==> src/rtl/wb_master_ctrl.sv <==
// Wishbone classic initiator: one read, write or read-modify-write per command, one response pulse each.
// Define WB_MASTER_TIMEOUT_EN to add a strobe watchdog that aborts a silent bus cycle with an error.
module wb_master_ctrl #(
  parameter int ADDR_WIDTH     = 16,
  parameter int DATA_WIDTH     = 32,
  parameter int GRANULE        = 8,
  parameter int SEL_WIDTH      = DATA_WIDTH / GRANULE,
  parameter int TIMEOUT_CYCLES = 16
) (
  input  logic                  clk_i,
  input  logic                  rst_i,
  input  logic                  cmd_valid_i,
  output logic                  cmd_ready_o,
  input  logic [1:0]            cmd_op_i,
  input  logic [ADDR_WIDTH-1:0] cmd_adr_i,
  input  logic [SEL_WIDTH-1:0]  cmd_sel_i,
  input  logic [DATA_WIDTH-1:0] cmd_dat_i,
  input  logic [DATA_WIDTH-1:0] cmd_mask_i,
  output logic                  rsp_valid_o,
  output logic                  rsp_err_o,
  output logic [DATA_WIDTH-1:0] rsp_dat_o,
  output logic [ADDR_WIDTH-1:0] adr_o,
  output logic [DATA_WIDTH-1:0] dat_o,
  input  logic [DATA_WIDTH-1:0] dat_i,
  output logic [SEL_WIDTH-1:0]  sel_o,
  output logic                  we_o,
  output logic                  cyc_o,
  output logic                  stb_o,
  input  logic                  ack_i,
  input  logic                  err_i
);

  localparam logic [2:0] S_IDLE    = 3'd0;
  localparam logic [2:0] S_RD      = 3'd1;
  localparam logic [2:0] S_WR      = 3'd2;
  localparam logic [2:0] S_RMW_RD  = 3'd3;
  localparam logic [2:0] S_RMW_GAP = 3'd4;
  localparam logic [2:0] S_RMW_WR  = 3'd5;
  localparam logic [2:0] S_RESP    = 3'd6;

  localparam logic [1:0] OP_RD  = 2'd0;
  localparam logic [1:0] OP_WR  = 2'd1;
  localparam logic [1:0] OP_RMW = 2'd2;

  logic [2:0]            state_q, state_d;
  logic                  ready_q, ready_d;
  logic                  cyc_q, cyc_d;
  logic                  stb_q, stb_d;
  logic                  we_q, we_d;
  logic [ADDR_WIDTH-1:0] adr_q, adr_d;
  logic [DATA_WIDTH-1:0] dat_q, dat_d;
  logic [SEL_WIDTH-1:0]  sel_q, sel_d;
  logic                  rsp_valid_q, rsp_valid_d;
  logic                  rsp_err_q, rsp_err_d;
  logic [DATA_WIDTH-1:0] rsp_dat_q, rsp_dat_d;
  logic [DATA_WIDTH-1:0] rd_q, rd_d;
  logic [DATA_WIDTH-1:0] wdat_q, wdat_d;
  logic [DATA_WIDTH-1:0] mask_q, mask_d;

  // Slave responses only count while a strobe is outstanding.
  logic bus_done, bus_err, tmo_hit;
  assign bus_done = stb_q & (ack_i | err_i);
  assign bus_err  = stb_q & err_i;

`ifdef WB_MASTER_TIMEOUT_EN
  localparam int TW = $clog2(TIMEOUT_CYCLES + 1);
  logic [TW-1:0] tmo_q;

  assign tmo_hit = stb_q & ~ack_i & ~err_i & (tmo_q == TW'(TIMEOUT_CYCLES - 1));

  always_ff @(posedge clk_i) begin
    if (rst_i || !stb_q || bus_done || tmo_hit) tmo_q <= '0;
    else                                        tmo_q <= tmo_q + 1'b1;
  end
`else
  assign tmo_hit = 1'b0;
`endif

  function automatic logic [DATA_WIDTH-1:0] lane_mask(input logic [SEL_WIDTH-1:0] sel);
    logic [DATA_WIDTH-1:0] m;
    m = '0;
    for (int i = 0; i < SEL_WIDTH; i++) m[i*GRANULE +: GRANULE] = {GRANULE{sel[i]}};
    return m;
  endfunction

  always_comb begin
    state_d     = state_q;
    cyc_d       = cyc_q;
    stb_d       = stb_q;
    we_d        = we_q;
    adr_d       = adr_q;
    dat_d       = dat_q;
    sel_d       = sel_q;
    rsp_valid_d = 1'b0;
    rsp_err_d   = rsp_err_q;
    rsp_dat_d   = rsp_dat_q;
    rd_d        = rd_q;
    wdat_d      = wdat_q;
    mask_d      = mask_q;

    case (state_q)
      S_IDLE: begin
        if (cmd_valid_i && ready_q) begin
          adr_d  = cmd_adr_i;
          sel_d  = cmd_sel_i;
          wdat_d = cmd_dat_i;
          mask_d = cmd_mask_i;
          we_d   = (cmd_op_i == OP_WR);
          dat_d  = (cmd_op_i == OP_WR) ? cmd_dat_i : '0;
          case (cmd_op_i)
            OP_RD:  begin state_d = S_RD;     cyc_d = 1'b1; stb_d = 1'b1; end
            OP_WR:  begin state_d = S_WR;     cyc_d = 1'b1; stb_d = 1'b1; end
            OP_RMW: begin state_d = S_RMW_RD; cyc_d = 1'b1; stb_d = 1'b1; end
            default: begin
              state_d     = S_RESP;
              rsp_valid_d = 1'b1;
              rsp_err_d   = 1'b1;
              rsp_dat_d   = '0;
            end
          endcase
        end
      end

      S_RD, S_WR: begin
        if (bus_done) begin
          state_d     = S_RESP;
          {cyc_d, stb_d, we_d} = 3'b000;
          rsp_valid_d = 1'b1;
          rsp_err_d   = err_i;
          rsp_dat_d   = (state_q == S_RD && !err_i) ? (dat_i & lane_mask(sel_q)) : '0;
        end else if (tmo_hit) begin
          state_d     = S_RESP;
          {cyc_d, stb_d, we_d} = 3'b000;
          rsp_valid_d = 1'b1;
          rsp_err_d   = 1'b1;
          rsp_dat_d   = '0;
        end
      end

      S_RMW_RD: begin
        if (bus_err || tmo_hit) begin
          state_d     = S_RESP;
          {cyc_d, stb_d, we_d} = 3'b000;
          rsp_valid_d = 1'b1;
          rsp_err_d   = 1'b1;
          rsp_dat_d   = '0;
        end else if (bus_done) begin
          state_d = S_RMW_GAP;
          stb_d   = 1'b0;
          rd_d    = dat_i;
        end
      end

      S_RMW_GAP: begin
        state_d = S_RMW_WR;
        stb_d   = 1'b1;
        we_d    = 1'b1;
        dat_d   = (rd_q & ~mask_q) | (wdat_q & mask_q);
      end

      S_RMW_WR: begin
        if (bus_done || tmo_hit) begin
          state_d     = S_RESP;
          {cyc_d, stb_d, we_d} = 3'b000;
          rsp_valid_d = 1'b1;
          rsp_err_d   = bus_done ? err_i : 1'b1;
          rsp_dat_d   = bus_done ? rd_q : '0;
        end
      end

      S_RESP:  state_d = S_IDLE;
      default: state_d = S_IDLE;
    endcase

    ready_d = (state_d == S_IDLE);
  end

  always_ff @(posedge clk_i) begin
    if (rst_i) begin
      state_q     <= S_IDLE;
      ready_q     <= 1'b1;
      cyc_q       <= 1'b0;
      stb_q       <= 1'b0;
      we_q        <= 1'b0;
      adr_q       <= '0;
      dat_q       <= '0;
      sel_q       <= '0;
      rsp_valid_q <= 1'b0;
      rsp_err_q   <= 1'b0;
      rsp_dat_q   <= '0;
      rd_q        <= '0;
      wdat_q      <= '0;
      mask_q      <= '0;
    end else begin
      state_q     <= state_d;
      ready_q     <= ready_d;
      cyc_q       <= cyc_d;
      stb_q       <= stb_d;
      we_q        <= we_d;
      adr_q       <= adr_d;
      dat_q       <= dat_d;
      sel_q       <= sel_d;
      rsp_valid_q <= rsp_valid_d;
      rsp_err_q   <= rsp_err_d;
      rsp_dat_q   <= rsp_dat_d;
      rd_q        <= rd_d;
      wdat_q      <= wdat_d;
      mask_q      <= mask_d;
    end
  end

  assign cmd_ready_o = ready_q;
  assign cyc_o       = cyc_q;
  assign stb_o       = stb_q;
  assign we_o        = we_q;
  assign adr_o       = adr_q;
  assign dat_o       = dat_q;
  assign sel_o       = sel_q;
  assign rsp_valid_o = rsp_valid_q;
  assign rsp_err_o   = rsp_err_q;
  assign rsp_dat_o   = rsp_dat_q;

endmodule

==> config.mk <==
export PLATFORM = asap7
export DESIGN_NAME = wb_master_ctrl
export DESIGN_NICKNAME = d
export VERILOG_FILES = /design/src/rtl/wb_master_ctrl.sv
export SDC_FILE = /design/constraint.sdc
export NUM_CORES = 1
export LEC_CHECK = 0
export BUFFER_PORTS_ARGS = -buffer_cell BUFx2_ASAP7_75t_R
export CAP_MARGIN = 10
export CORE_ASPECT_RATIO = 0.9
export CORE_MARGIN = 0.5
export CORE_UTILIZATION = 31
export CORNER = WC
export CTS_BUF_LIST = BUFx4_ASAP7_75t_R BUFx8_ASAP7_75t_R BUFx16f_ASAP7_75t_R
export CTS_CLUSTER_SIZE = 24
export DETAILED_ROUTE_END_ITERATION = 10
export GPL_TIMING_DRIVEN = 0
export PLACE_DENSITY = 0.52
export SYNTH_ARGS = -nofsm -noshare
export SYNTH_HDL_FRONTEND = slang
export SYNTH_SLANG_ARGS = --single-unit
==> constraint.sdc <==
# times in ps, capacitances in fF
create_clock -name clk_i -period 830 [get_ports clk_i]
set_input_delay 124.5 -clock clk_i [delete_from_list [all_inputs] [get_ports clk_i]]
set_output_delay 124.5 -clock clk_i [all_outputs]
set_load 1 [all_outputs]
After elaboration in Yosys (flattened, before gate mapping)
Cells that the tools add are included.
- bits of input ports: 123
- logic and storage cells: 93
- flip-flop bits (word level): 189
- reductions and logical operators: 20
- bitwise logic cells: 9
- equal/unequal tests: 14
- mux-type cells: 36
- operators with widths (kind ; count):
    $mux W32 ; 8
    $pmux W32 S4 ; 1
    $and A32 B32 Y32 ; 3
    $pmux W32 S2 ; 1
    $not A32 Y32 ; 1
    $or A32 B32 Y32 ; 1
    $mux W1 ; 15
    $mux W3 ; 4
    $ne A2 B2 Y1 const B ; 6
    $pmux W3 S4 ; 1
    $reduce_and A5 Y1 ; 2
    $pmux W1 S3 ; 3
    $pmux W3 S3 ; 1
    $pmux W1 S4 ; 2
    $eq A3 B2 Y1 const B ; 2
    $eq A3 B3 Y1 const B ; 2
    $logic_not A3 Y1 ; 2
    $reduce_and A3 Y1 ; 2
    $reduce_and A6 Y1 ; 1
    $reduce_or A3 Y1 ; 2
    $reduce_bool A5 Y1 ; 1
    $reduce_and A2 Y1 ; 2
    $reduce_and A4 Y1 ; 1
    $reduce_bool A4 Y1 ; 1
    other kinds (12) ; 14

Longest topological paths before layout
Gate-level depths: netlist (run 1).
- depth after elaboration: 6
- gate-level depth with buffers: 8
- mapped depth without buffers: 5

Worst setup path after synthesis (run 1)
No wires, ideal clock.
- path type: input to register
- from: input err_i
- to: register rd_q[10]
- arrival: 399.3 ps
- setup time: 27.3 ps
- stages on the path: 7
- path slack: 403.4 ps
- cell sequence: OR2x2 > OR5x1 > BUFx6f > BUFx12f > NAND2x1 > OA211x2 > BUFx3
- word-level cells in the longest chain between the ends: 3
- elaborated cells on any way between the ends: 5
- RTL lines (element ; RTL line ; source):
    start: declaration ; 30 ; input logic err_i
    $or A1 B1 Y1 or $and A1 B1 Y1 (tied branches) ; 62, 63 ;
    $and A1 B1 Y1 or $not A1 Y1 (tied branches) ; - ;
    $reduce_and A3 Y1 (no source line) (*) ; - ;
    end signal: assignment ; 206 ; rd_q <= rd_d;
    end: declaration ; 56 ; logic [DATA_WIDTH-1:0] rd_q, rd_d;
Mark *: on every way between the ends. The rest lies on a longest branch, timed or not.
A chain may end at the register's enable or synchronous reset.

Final worst setup path (run 1)
- from: register state_q[2]
- to: register dat_q[13] (netlist: dat_o[13])
- word-level cells in the longest chain between the ends: 3
- elaborated cells on any way between the ends: 6
- RTL lines (element ; RTL line ; source):
    start: declaration ; 45 ; logic [2:0] state_q, state_d;
    start signal: assignment ; 195 ; state_q <= state_d;
    $eq A3 B3 Y1 or $logic_not A3 Y1 (tied branches) ; 101 ; case (state_q)
    $reduce_bool A2 Y1 (no source line) or $ne A2 B2 Y1 (tied branches) ; - ;
    $reduce_and A2 Y1 (no source line) ; - ;
    end signal: assignment ; 201 ; dat_q <= dat_d;
    end: declaration ; 51 ; logic [DATA_WIDTH-1:0] dat_q, dat_d;
Parallel ways exist; a longest one is shown, timed or not.

==> results of run 1 <==
[layout make-up]
class                      count  area share
buffer                       225       0.117
clock buffer                  19      0.0355
clock inverter                13      0.0176
inverter                     163      0.0428
multi-input combinational    517       0.340
sequential                   189       0.329
tap                          148      0.0258
timing repair buffer         212      0.0922
[report_power, final]
part,total [W],leakage [nW],switching [W],internal (W)
clock network,0.000235,160,0.000104,0.000131
registers,0.000329,507,0.0000262,0.000302
logic,0.000340,1710,0.000146,0.000192
total,0.000904,2370,0.000275,0.000626
[layer usage]
metal	global-route usage	share of wire	wire [um]
M6	0	0	0
M3	0.175	0.44	1690
M5	0.0274	0.038	145
M4	0.0295	0.068	258
M2	0.232	0.45	1710
M7	0	0	0
[synth_stat cells (all sizes together)]
master | count | area share
OR3 | 42 | 0.026
AND2 | 4 | 0.0034
OAI22 | 2 | 0.0021
NAND3 | 1 | 0.0012
NOR2 | 6 | 0.0038
OR2 | 55 | 0.035
AND3 | 37 | 0.023
OR5 | 1 | 0.00084
BUF | 225 | 0.14
OA211 | 181 | 0.15
OA21 | 5 | 0.0037
NAND2 | 102 | 0.065
OR4 | 1 | 0.00073
AO32 | 2 | 0.0017
AND4 | 1 | 0.00073
AOI211 | 33 | 0.042
AND5 | 1 | 0.0021
OA222 | 32 | 0.040
DFFHQN | 189 | 0.40
INV | 163 | 0.052
AO21 | 8 | 0.0050
AOI21 | 3 | 0.0025
[flip-flops by register name (all words and copies together), names as in the netlist]
register	flops
we_o	1
state_q	3
mask_q	32
rd_q	32
cmd_ready_o	1
stb_o	1
dat_o	32
sel_o	4
rsp_dat_o	32
rsp_valid_o	1
rsp_err_o	1
adr_o	16
wdat_q	32
cyc_o	1
[kinds of logic after synthesis]
kind of cell,Yosys count
buffers and inverters,388
flip-flops,189
AND/OR/NAND/NOR,251
AO/OA/AOI/OAI,266
[worst min-delay path, cell delays in order]
cell and delay, ps:
BUFx2 28, OAI22x1 15, AND2x2 28
[per-stage QoR]
step	hold slack [ps]	util	cells
3_5_place_dp	85.2	0.357	1454
5_1_grt	51.3	0.377	1486
3_3_place_gp	85.4	0.357	1454
4_1_cts	51.0	0.377	1486
2_1_floorplan	82.4	-	1094
6_report	56.5	0.377	1486
[cell usage in the layout (no fill, tap or decap), drive strengths merged, types with 5 or more instances in the layout]
master / n
BUF: 456
DFFHQN: 189
OA211: 181
INV: 169
NAND2: 102
OR2: 55
OR3: 42
AND3: 37
AOI211: 33
OA222: 32
AO21: 8
CKINVDC: 7
NOR2: 6
OA21: 5
[how the worst max path moves through the flow]
| stage | end | slack, ps | start |
|---|---|---|---|
| floorplan | rd_q[10] | 403 | err_i |
| global placement | dat_o[15] | 329 | cmd_valid_i |
| detailed placement | wdat_q[0] | 331 | rst_i |
| CTS | wdat_q[9] | 360 | state_q[0] |
| global route | dat_o[13] | 347 | state_q[2] |
| finish | dat_o[13] | 363 | state_q[2] |
==> impl_metrics.prom, run 1 <==
# TYPE chip_impl_metric gauge
chip_impl_metric{name="worst_skew_pair.late_latency",unit="ps"} 119
chip_impl_metric{name="finClkSkew",unit="ps"} 11.0
chip_impl_info{name="worstReg2RegStart",value="state_q[2]"} 1
chip_impl_metric{name="hold_violations",unit=""} 0
chip_impl_metric{name="start_util",unit=""} 0.313
chip_impl_metric{name="design.die.area",unit="um^2"} 492
chip_impl_metric{name="finalSetupViolCount",unit=""} 0
chip_impl_metric{name="syn_area",unit="um^2"} 139
chip_impl_metric{name="synth-compound-area-share",unit=""} 0.249
chip_impl_metric{name="register_area",unit="um^2"} 55.1
chip_impl_metric{name="coreArea",unit="um^2"} 445
chip_impl_metric{name="worst-slew-pin-transition",unit="ps"} 164
chip_impl_metric{name="maximum_number_of_pins_on_one_net_before_global_route_repair",unit=""} 20
chip_impl_metric{name="yosys.area_share.xor_xnor",unit=""} 0
chip_impl_metric{name="post_synth_and_or_nand_nor_area_fraction",unit=""} 0.162
chip_impl_info{name="grt_setup_unrepaired",value="false"} 1
chip_impl_metric{name="ant_nets",unit=""} 0
chip_impl_metric{name="min_clock_period_post_route",unit="ps"} 467
chip_impl_metric{name="num-fill-cells",unit=""} 2245
chip_impl_metric{name="timing.critical_path.slowest_cell_delay",unit="ps"} 102
chip_impl_metric{name="postSynthRegisterBits",unit=""} 189
chip_impl_metric{name="final_design_area_no_fill",unit="um^2"} 168
chip_impl_metric{name="depth_of_the_worst_hold_timing_path",unit=""} 3
chip_impl_metric{name="areaGrowthSynthToFinish",unit="%"} 20.6
chip_impl_metric{name="first_iter_violations",unit=""} 236
chip_impl_metric{name="cts-buffers-inserted",unit=""} 17
chip_impl_metric{name="share_of_cells_above_drive_strength_1",unit=""} 0.561
chip_impl_info{name="start_kind",value="flop"} 1
chip_impl_metric{name="crit_required",unit="ps"} 927
chip_impl_metric{name="route.detailed.drc",unit=""} 0
chip_impl_metric{name="p_leak",unit="nW"} 2370
chip_impl_info{name="critical_path.reg2reg.endpoint",value="dat_o[13]"} 1
chip_impl_info{name="min-delay-path-class",value="primary input to flop"} 1
chip_impl_metric{name="htree_num_levels",unit=""} 4
chip_impl_metric{name="post-cts-setup-buffer-count",unit=""} 0
chip_impl_info{name="critical_path.slowest_cell",value="DFFHQNx1"} 1
chip_impl_info{name="synth_comb_area_leader",value="compound AO/OA/AOI/OAI gates"} 1
chip_impl_metric{name="die_height",unit="um"} 21.1
chip_impl_metric{name="boundaryPins",unit=""} 213
chip_impl_metric{name="area_occupied_by_multi_input_gates",unit="um^2"} 57.0
chip_impl_metric{name="post_synth_inst_count",unit=""} 1094
chip_impl_metric{name="setup.reg_to_reg.worst_slack",unit="ps"} 363
chip_impl_metric{name="fmax",unit="GHz"} 2.14
chip_impl_metric{name="avgSynthCellArea",unit="um^2"} 0.127
chip_impl_metric{name="synth_warnings",unit=""} 1
chip_impl_metric{name="worst-path-stages",unit=""} 6
chip_impl_metric{name="placement.cell_area",unit="um^2"} 159
chip_impl_metric{name="detail_route.wirelength",unit="mm"} 3.80
chip_impl_metric{name="critical_path_buf_inv_count",unit=""} 4
chip_impl_metric{name="timing.reg2reg.worst_path_depth",unit=""} 6
chip_impl_metric{name="report.power.total",unit="W"} 0.000904
chip_impl_metric{name="max-vdd-ir-drop",unit="uV"} 1520
chip_impl_metric{name="netlist-cell-type-count",unit=""} 30
chip_impl_metric{name="dieWidth",unit="um"} 23.3
chip_impl_metric{name="place.port_buffers",unit=""} 212
chip_impl_metric{name="p_per_area",unit="nW/um^2"} 5390
chip_impl_metric{name="layout_setup_ws",unit="ps"} 363
chip_impl_info{name="worstSetupEndpointType",value="flop"} 1
chip_impl_metric{name="pre_cts_slack",unit="ps"} 331
chip_impl_metric{name="max-slew-margin-rel",unit=""} 0.487
chip_impl_metric{name="maxSlewViolCount",unit=""} 0
chip_impl_metric{name="tns",unit="ps"} 0
chip_impl_metric{name="cts_num_sinks",unit=""} 189
chip_impl_info{name="cpMostUsedCell",value="BUFx3"} 1
chip_impl_metric{name="postCtsResizedCells",unit=""} 0
chip_impl_info{name="worstHoldEndpoint",value="state_q[0]"} 1
chip_impl_info{name="cts_root_buffer",value="BUFx8"} 1
chip_impl_info{name="cts_tree",value="done"} 1
chip_impl_metric{name="antenna-diode-count",unit=""} 0
chip_impl_metric{name="synth_fa_ha_area_frac",unit=""} 0
chip_impl_metric{name="critPathArrivalTime",unit="ps"} 564
chip_impl_metric{name="gpl.final_weighted_congestion",unit=""} 0.527
chip_impl_info{name="worst_hold_startpoint",value="cmd_op_i[0]"} 1
chip_impl_metric{name="clk_transition_reported_paths",unit="ps"} 22
chip_impl_metric{name="via_per_inst",unit=""} 7.02
chip_impl_metric{name="worstPathMaxFanout",unit=""} 10
chip_impl_metric{name="floorplan.rows",unit=""} 74
chip_impl_metric{name="drtPass1Iterations",unit=""} 4
chip_impl_metric{name="vias",unit=""} 10430
chip_impl_metric{name="hpwlAfterDp",unit="mm"} 2.87
chip_impl_metric{name="track_usage",unit=""} 0.0946
chip_impl_info{name="category_of_the_critical_setup_timing_path",value="flop to flop"} 1
chip_impl_metric{name="postCtsHoldBufs",unit=""} 0
chip_impl_metric{name="grt_pass1_vias",unit=""} 9537
chip_impl_metric{name="layout.nets",unit=""} 1448
chip_impl_metric{name="grt_pass1_wl",unit="mm"} 5.47
chip_impl_metric{name="finalCritPeriodShare",unit=""} 0.563
chip_impl_metric{name="ctsLongestPathBuffers",unit=""} 2
chip_impl_metric{name="fraction_of_the_yosys_area_taken_by_sequential_cells",unit=""} 0.397
chip_impl_info{name="crit_path_cell_trace",value="BUFx3, AO21x1, INVx1, BUFx2, OA211x2, BUFx3"} 1
chip_impl_metric{name="syn-num-nets",unit=""} 1217
chip_impl_info{name="cp_top_family",value="buffers and inverters"} 1
chip_impl_info{name="outcome",value="complete, no violations"} 1
chip_impl_metric{name="routedWlPerCell",unit="um"} 2.56
chip_impl_metric{name="global_route.overflow_total",unit=""} 0
chip_impl_metric{name="maxCapViolations",unit=""} 0
(Power assumes the default switching activity.)
==> run 2: changes to the inputs <==
--- a/config.mk
+++ b/config.mk
@@ -15,7 +15,7 @@
 export CTS_CLUSTER_SIZE = 24
 export DETAILED_ROUTE_END_ITERATION = 10
 export GPL_TIMING_DRIVEN = 0
-export PLACE_DENSITY = 0.52
+export PLACE_DENSITY = 0.54
 export SYNTH_ARGS = -nofsm -noshare
 export SYNTH_HDL_FRONTEND = slang
 export SYNTH_SLANG_ARGS = --single-unit
==> constraint.sdc (replaced) <==
# times in ps, capacitances in fF
create_clock -name clk_i -period 390 [get_ports clk_i]
set_input_delay 58.5 -clock clk_i [delete_from_list [all_inputs] [get_ports clk_i]]
set_output_delay 58.5 -clock clk_i [all_outputs]
set_load 1 [all_outputs]
==> impl_metrics.prom, run 2 (synthesized netlist as in run 1, its figures left out) <==
# TYPE chip_impl_metric gauge
chip_impl_metric{name="report.power.total",unit="W"} 0.00202
chip_impl_metric{name="coreArea",unit="um^2"} 445
chip_impl_metric{name="grt_pass1_vias",unit=""} 9688
chip_impl_info{name="crit_path_cell_trace",value="BUFx6f, NAND2x2, OR3x1, BUFx10, BUFx12f, BUFx12f, OA211x2, BUFx3"} 1
chip_impl_metric{name="track_usage",unit=""} 0.0977
chip_impl_metric{name="finalCoreUtilization",unit=""} 0.397
chip_impl_info{name="cts_tree",value="done"} 1
chip_impl_info{name="violations",value="setup timing"} 1
chip_impl_metric{name="timing.reg2reg.worst_path_depth",unit=""} 8
chip_impl_info{name="critical_path.slowest_cell",value="DFFHQNx1"} 1
chip_impl_metric{name="hold_violations",unit=""} 0
chip_impl_metric{name="p_leak",unit="nW"} 2610
chip_impl_metric{name="gpl.final_weighted_congestion",unit=""} 0.528
chip_impl_metric{name="share_of_cells_above_drive_strength_1",unit=""} 0.586
chip_impl_metric{name="min_clock_period_post_route",unit="ps"} 420
chip_impl_metric{name="global_route.overflow_total",unit=""} 0
chip_impl_info{name="min-delay-path-class",value="primary input to flop"} 1
chip_impl_metric{name="register_area",unit="um^2"} 55.1
chip_impl_metric{name="areaGrowthSynthToFinish",unit="%"} 26.9
chip_impl_metric{name="maximum_number_of_pins_on_one_net_before_global_route_repair",unit=""} 17
chip_impl_info{name="outcome",value="complete, but fails checks"} 1
chip_impl_metric{name="route.m3.wl",unit="mm"} 1.82
chip_impl_info{name="most_frequent_standard_cell_in_the_layout_excluding_fill_and_tap_cells",value="BUFx2"} 1
chip_impl_info{name="worstSetupEndpointType",value="flop"} 1
chip_impl_metric{name="start_util",unit=""} 0.313
chip_impl_metric{name="critical_path_buf_inv_count",unit=""} 5
chip_impl_metric{name="finClkSkew",unit="ps"} 8.85
chip_impl_info{name="grt_setup_unrepaired",value="true"} 1
chip_impl_metric{name="worst-slew-pin-transition",unit="ps"} 166
chip_impl_metric{name="instances_no_fill",unit=""} 1537
chip_impl_metric{name="detail_route.wirelength",unit="mm"} 3.97
chip_impl_metric{name="grt_pass1_wl",unit="mm"} 5.66
chip_impl_metric{name="max-slew-margin-rel",unit=""} 0.482
chip_impl_info{name="start_kind",value="flop"} 1
chip_impl_metric{name="area_occupied_by_multi_input_gates",unit="um^2"} 57.5
chip_impl_info{name="cpMostUsedCell",value="BUFx12f"} 1
chip_impl_metric{name="maxSlewViolCount",unit=""} 0
chip_impl_metric{name="routedWlPerCell",unit="um"} 2.58
chip_impl_metric{name="crit_required",unit="ps"} 498
chip_impl_metric{name="hpwlAfterDp",unit="mm"} 2.84
chip_impl_metric{name="first_iter_violations",unit=""} 252
chip_impl_metric{name="post-place-cells",unit=""} 1454
chip_impl_metric{name="depth_of_the_worst_hold_timing_path",unit=""} 4
chip_impl_metric{name="worst_skew_pair.late_latency",unit="ps"} 117
chip_impl_info{name="top_library_cells_by_usage_in_the_layout_fill_and_taps_aside",value="332 x BUFx2, 189 x DFFHQNx1, 181 x OA211x2, 160 x INVx1, 98 x NAND2x1"} 1
chip_impl_metric{name="critPathArrivalTime",unit="ps"} 528
chip_impl_info{name="category_of_the_critical_setup_timing_path",value="flop to flop"} 1
chip_impl_metric{name="floorplan.rows",unit=""} 74
chip_impl_info{name="cp_top_family",value="buffers and inverters"} 1
chip_impl_metric{name="antenna-diode-count",unit=""} 0
chip_impl_metric{name="max-vdd-ir-drop",unit="uV"} 3370
chip_impl_metric{name="hold_slack",unit="ps"} 5.44
chip_impl_metric{name="place.port_buffers",unit=""} 212
chip_impl_metric{name="die_height",unit="um"} 21.1
chip_impl_metric{name="route.detailed.drc",unit=""} 0
chip_impl_metric{name="clk_transition_reported_paths",unit="ps"} 21
chip_impl_metric{name="dieWidth",unit="um"} 23.3
chip_impl_metric{name="maxCapViolations",unit=""} 0
chip_impl_metric{name="boundaryPins",unit=""} 213
chip_impl_metric{name="p_per_area",unit="nW/um^2"} 11500
chip_impl_metric{name="timing.critical_path.slowest_cell_delay",unit="ps"} 94
chip_impl_metric{name="cts_num_sinks",unit=""} 189
chip_impl_metric{name="vias",unit=""} 10853
chip_impl_metric{name="finalSetupViolCount",unit=""} 160
chip_impl_metric{name="cts-buffers-inserted",unit=""} 17
chip_impl_metric{name="layout.nets",unit=""} 1499
chip_impl_metric{name="ant_nets",unit=""} 0
chip_impl_metric{name="worstPathMaxFanout",unit=""} 9
chip_impl_metric{name="ctsLongestPathBuffers",unit=""} 2
chip_impl_metric{name="fmax",unit="GHz"} 2.38
chip_impl_metric{name="tns",unit="ps"} -3104
chip_impl_info{name="cts_root_buffer",value="BUFx8"} 1
chip_impl_metric{name="m4_wirelength",unit="um"} 267
chip_impl_metric{name="drtPass1Iterations",unit=""} 3
chip_impl_metric{name="finalCritPeriodShare",unit=""} 1.08
chip_impl_metric{name="layout_setup_ws",unit="ps"} -30.2
chip_impl_metric{name="design.die.area",unit="um^2"} 492
chip_impl_metric{name="worst-path-stages",unit=""} 8
chip_impl_metric{name="num-fill-cells",unit=""} 2218
chip_impl_metric{name="via_per_inst",unit=""} 7.06
chip_impl_metric{name="detail_route.wirelength.m2",unit="mm"} 1.76
chip_impl_metric{name="htree_num_levels",unit=""} 4
[run 2: cell count changes in the layout (fill, tap and decap cells not counted), sizes merged]
cell and delta:
INV +1, CKINVDC -7, BUF +57
[run 2: stage by stage]
step / cell area (um^2) / setup slack (ps)
after floorplan: 139 / -10.3
after global placement: 159 / -78.8
after detailed placement: 159 / -73.4
after CTS: 175 / -27.0
after global routing: 176 / -38.6
final: 176 / -30.2
[run 2: where the power goes]
group / internal, W / leakage, nW / total (W) / switching (W)
Sequential: 0.000644 / 507 / 0.000700 / 0.0000553
Clock: 0.000300 / 157 / 0.000489 / 0.000189
Combinational: 0.000495 / 1950 / 0.000835 / 0.000338
[run 2: worst reg2reg max path, delay by kind of cell, from the launching register on]
kind	cells	stage delay (ps)
buffers and inverters	5	197
AND/OR/NAND/NOR	2	72
AO/OA/AOI/OAI	1	49
flip-flops	1	94
[run 2: final cells by class]
cell class | instances | share of cell area
buffer | 181 | 0.108
clock buffer | 25 | 0.0393
clock inverter | 7 | 0.00298
inverter | 163 | 0.0408
multi-input combinational | 517 | 0.326
sequential | 189 | 0.312
tap | 148 | 0.0245
timing repair buffer | 307 | 0.146
[run 2: timing repair]
item,in CTS,in global routing
cloned,10,4
hold endpoints to repair,44,0
gates resized for setup,131,46
pin swaps,40,32
setup endpoints to repair,180,159
hold buffers,44,0
setup buffers,29,8
[run 2: path summary, 6_finish.rpt]
check                     from           end  slack (ps)
hold / removal        dat_i[8]  rsp_dat_o[8]           5
hold reg to reg   rsp_dat_o[4]  rsp_dat_o[4]          85
setup reg to reg    state_q[0]     wdat_q[0]         -30
setup / recovery    state_q[0]     wdat_q[0]         -30
[run 2: per-layer routing]
layer | vias up | GRT usage | part of all wire
M1 | 4141 | - | -
M5 | 0 | 0.0233 | 0.030
M7 | - | 0 | 0
M4 | 150 | 0.0273 | 0.067
M6 | 0 | 0 | 0
M2 | 5950 | 0.240 | 0.44
M3 | 612 | 0.187 | 0.46
==> run 3: changes to the inputs <==
==> config.mk (replaced) <==
export PLATFORM = asap7
export DESIGN_NAME = wb_master_ctrl
export DESIGN_NICKNAME = d
export VERILOG_FILES = /design/src/rtl/wb_master_ctrl.sv
export SDC_FILE = /design/constraint.sdc
export NUM_CORES = 1
export LEC_CHECK = 0
export CAP_MARGIN = 10
export CELL_PAD_IN_SITES_DETAIL_PLACEMENT = 1
export CELL_PAD_IN_SITES_GLOBAL_PLACEMENT = 1
export CORE_ASPECT_RATIO = 0.9
export CORE_MARGIN = 0.5
export CORE_UTILIZATION = 31
export CORNER = WC
export CTS_BUF_LIST = BUFx4_ASAP7_75t_R BUFx8_ASAP7_75t_R BUFx16f_ASAP7_75t_R
export CTS_CLUSTER_SIZE = 24
export DETAILED_ROUTE_END_ITERATION = 10
export DONT_BUFFER_PORTS = 1
export GPL_TIMING_DRIVEN = 0
export PLACE_DENSITY = 0.6
export SYNTH_ARGS = -nofsm -noshare
export SYNTH_HDL_FRONTEND = slang
export SYNTH_SLANG_ARGS = --single-unit
==> impl_metrics.prom, run 3 (synthesized netlist as in run 1, its figures left out) <==
# TYPE chip_impl_metric gauge
chip_impl_info{name="top_library_cells_by_usage_in_the_layout_fill_and_taps_aside",value="261 x BUFx2, 189 x DFFHQNx1, 181 x OA211x2, 160 x INVx1, 84 x BUFx3"} 1
chip_impl_metric{name="layout_setup_ws",unit="ps"} -28.5
chip_impl_metric{name="worst-slew-pin-transition",unit="ps"} 170
chip_impl_info{name="most_frequent_standard_cell_in_the_layout_excluding_fill_and_tap_cells",value="BUFx2"} 1
chip_impl_metric{name="boundaryPins",unit=""} 213
chip_impl_metric{name="maximum_number_of_pins_on_one_net_before_global_route_repair",unit=""} 17
chip_impl_info{name="start_kind",value="flop"} 1
chip_impl_info{name="grt_most_used_layer",value="M2"} 1
chip_impl_metric{name="critical_path_buf_inv_count",unit=""} 2
chip_impl_metric{name="placement.cell_area",unit="um^2"} 143
chip_impl_metric{name="grt.m4_usage",unit=""} 0.0330
chip_impl_metric{name="grt_pass1_wl",unit="mm"} 5.93
chip_impl_metric{name="die_height",unit="um"} 21.1
chip_impl_metric{name="hold_violations",unit=""} 0
chip_impl_info{name="cts_tree",value="done"} 1
chip_impl_metric{name="antenna-diode-count",unit=""} 0
chip_impl_info{name="critical_path.slowest_cell",value="DFFHQNx1"} 1
chip_impl_metric{name="switching_component_of_the_power",unit="W"} 0.000590
chip_impl_metric{name="share_of_cells_above_drive_strength_1",unit=""} 0.579
chip_impl_metric{name="num-fill-cells",unit=""} 2631
chip_impl_metric{name="track_usage",unit=""} 0.104
chip_impl_metric{name="pre_cts_slack",unit="ps"} -85.6
chip_impl_metric{name="dieWidth",unit="um"} 23.3
chip_impl_metric{name="min_clock_period_post_route",unit="ps"} 418
chip_impl_metric{name="route.detailed.drc",unit=""} 0
chip_impl_metric{name="first_iter_violations",unit=""} 211
chip_impl_metric{name="cts-buffers-inserted",unit=""} 17
chip_impl_metric{name="finClkSkew",unit="ps"} 10.3
chip_impl_metric{name="p_leak",unit="nW"} 2520
chip_impl_metric{name="cts_num_sinks",unit=""} 189
chip_impl_metric{name="switching_share",unit=""} 0.291
chip_impl_metric{name="design.die.area",unit="um^2"} 492
chip_impl_metric{name="via_per_inst",unit=""} 7.24
chip_impl_metric{name="crit_required",unit="ps"} 499
chip_impl_metric{name="p_int",unit="W"} 0.00144
chip_impl_metric{name="timing.critical_path.slowest_cell_delay",unit="ps"} 95
chip_impl_metric{name="share_seq_of_total_power",unit=""} 0.347
chip_impl_metric{name="combinationalPowerShare",unit=""} 0.399
chip_impl_metric{name="coreArea",unit="um^2"} 445
chip_impl_metric{name="max-vdd-ir-drop",unit="uV"} 2840
chip_impl_info{name="worstSetupEndpointType",value="flop"} 1
chip_impl_metric{name="max-slew-margin-rel",unit=""} 0.470
chip_impl_metric{name="routedWlPerCell",unit="um"} 2.93
chip_impl_metric{name="ant_nets",unit=""} 0
chip_impl_metric{name="ctsLongestPathBuffers",unit=""} 2
chip_impl_info{name="crit_path_cell_trace",value="AND2x4, AND2x4, BUFx3, OA211x2, OR3x1, OA211x2, BUFx3"} 1
chip_impl_metric{name="clk_transition_reported_paths",unit="ps"} 21
chip_impl_info{name="cts_root_buffer",value="BUFx8"} 1
chip_impl_metric{name="htree_num_levels",unit=""} 4
chip_impl_metric{name="hpwlAfterDp",unit="mm"} 2.89
chip_impl_metric{name="critPathArrivalTime",unit="ps"} 527
chip_impl_metric{name="start_util",unit=""} 0.313
chip_impl_metric{name="layout.nets",unit=""} 1436
chip_impl_metric{name="gpl.final_weighted_congestion",unit=""} 0.530
chip_impl_info{name="category_of_the_critical_setup_timing_path",value="flop to flop"} 1
chip_impl_metric{name="floorplan.rows",unit=""} 74
chip_impl_metric{name="final_design_area_no_fill",unit="um^2"} 174
chip_impl_metric{name="pwr-share-clk",unit=""} 0.254
chip_impl_metric{name="grt_pass1_vias",unit=""} 9775
chip_impl_metric{name="finalCritPeriodShare",unit=""} 1.07
chip_impl_metric{name="global_route.usage.m3",unit=""} 0.202
chip_impl_metric{name="use_m2",unit=""} 0.245
chip_impl_info{name="min-delay-path-class",value="primary input to flop"} 1
chip_impl_metric{name="p_per_area",unit="nW/um^2"} 11700
chip_impl_metric{name="worstPathMaxFanout",unit=""} 6
chip_impl_metric{name="maxSlewViolCount",unit=""} 0
chip_impl_metric{name="maxCapViolations",unit=""} 0
chip_impl_metric{name="vias",unit=""} 10667
chip_impl_info{name="violations",value="setup timing"} 1
chip_impl_info{name="outcome",value="complete, but fails checks"} 1
chip_impl_metric{name="drtPass1Iterations",unit=""} 3
chip_impl_metric{name="finalSetupViolCount",unit=""} 124
chip_impl_metric{name="report.power.total",unit="W"} 0.00203
chip_impl_metric{name="worst_skew_pair.late_latency",unit="ps"} 120
chip_impl_metric{name="global_route.overflow_total",unit=""} 0
chip_impl_metric{name="hold_slack",unit="ps"} 5.35
chip_impl_metric{name="detail_route.wirelength",unit="mm"} 4.32
chip_impl_metric{name="areaGrowthSynthToFinish",unit="%"} 25.4
chip_impl_info{name="cp_top_family",value="simple AND/OR/NAND/NOR gates"} 1
chip_impl_metric{name="finalCoreUtilization",unit=""} 0.392
chip_impl_info{name="grt_setup_unrepaired",value="true"} 1
chip_impl_metric{name="fmax",unit="GHz"} 2.39
chip_impl_metric{name="place.port_buffers",unit=""} 0
-- run 3: changes by cell type in the layout (fill, tap and decap cells not counted), sizes merged --
cell	previous run	this run
BUF	513	453
INV	170	167
-- run 3: routing by layer --
layer | share of wire | vias up | wire [um]
M2 | 0.44 | 5948 | 1890
M6 | 0 | 0 | 0
M5 | 0.035 | 0 | 151
M3 | 0.46 | 548 | 1990
M4 | 0.066 | 156 | 285
M7 | 0 | - | 0
M1 | - | 4015 | -
-- run 3: worst paths after layout --
path,from,end,slack (ps),cells after the start
hold / removal,dat_i[19],rsp_dat_o[19],5,4
setup reg to reg,state_q[0],dat_o[3],-28,7
hold reg to reg,rsp_dat_o[30],rsp_dat_o[30],86,1
setup / recovery,state_q[0],dat_o[3],-28,7
-- run 3: layout make-up --
class / instances / area [um^2] / area share
repair buffers: 274 / 23.8 / 0.136
plain buffers: 151 / 17.4 / 0.100
inverters: 163 / 7.19 / 0.0412
clock buffers: 28 / 7.60 / 0.0436
multi-input cells: 517 / 58.5 / 0.336
well taps: 148 / 4.32 / 0.0248
flip-flops and latches: 189 / 55.1 / 0.316
clock inverters: 4 / 0.350 / 0.00201
-- run 3: power groups by stage --
stage	registers [W]	clock network [W]	logic (W)
CTS	0.000703	0.000526	0.000750
global route	0.000711	0.000542	0.000851
finish	0.000705	0.000516	0.000809
global placement	0.000717	0	0.000648
floorplan	0.000708	0	0.000562
detailed placement	0.000717	0	0.000652
-- run 3: worst min-delay path: stages --
cell and delay [ps]:
BUFx2 26, INVx1 12, OA222x2 34, AOI211x1 14
-- run 3: what timing repair did --
action                                  in CTS  in global routing
gates resized for setup                    117                 98
pin swaps                                   43                 61
endpoints found under the setup margin     182                169
hold buffers                               163                 48
setup buffers                               22                 24
cloned                                       9                 11
hold endpoints to repair                   151                 49
-- run 3: metrics by stage --
step | instances | setup TNS [ps]
after floorplan | 1094 | -288
after global placement | 1242 | -8798
after detailed placement | 1242 | -9122
after CTS | 1442 | -2089
after global routing | 1474 | -3492
final | 1474 | -1896
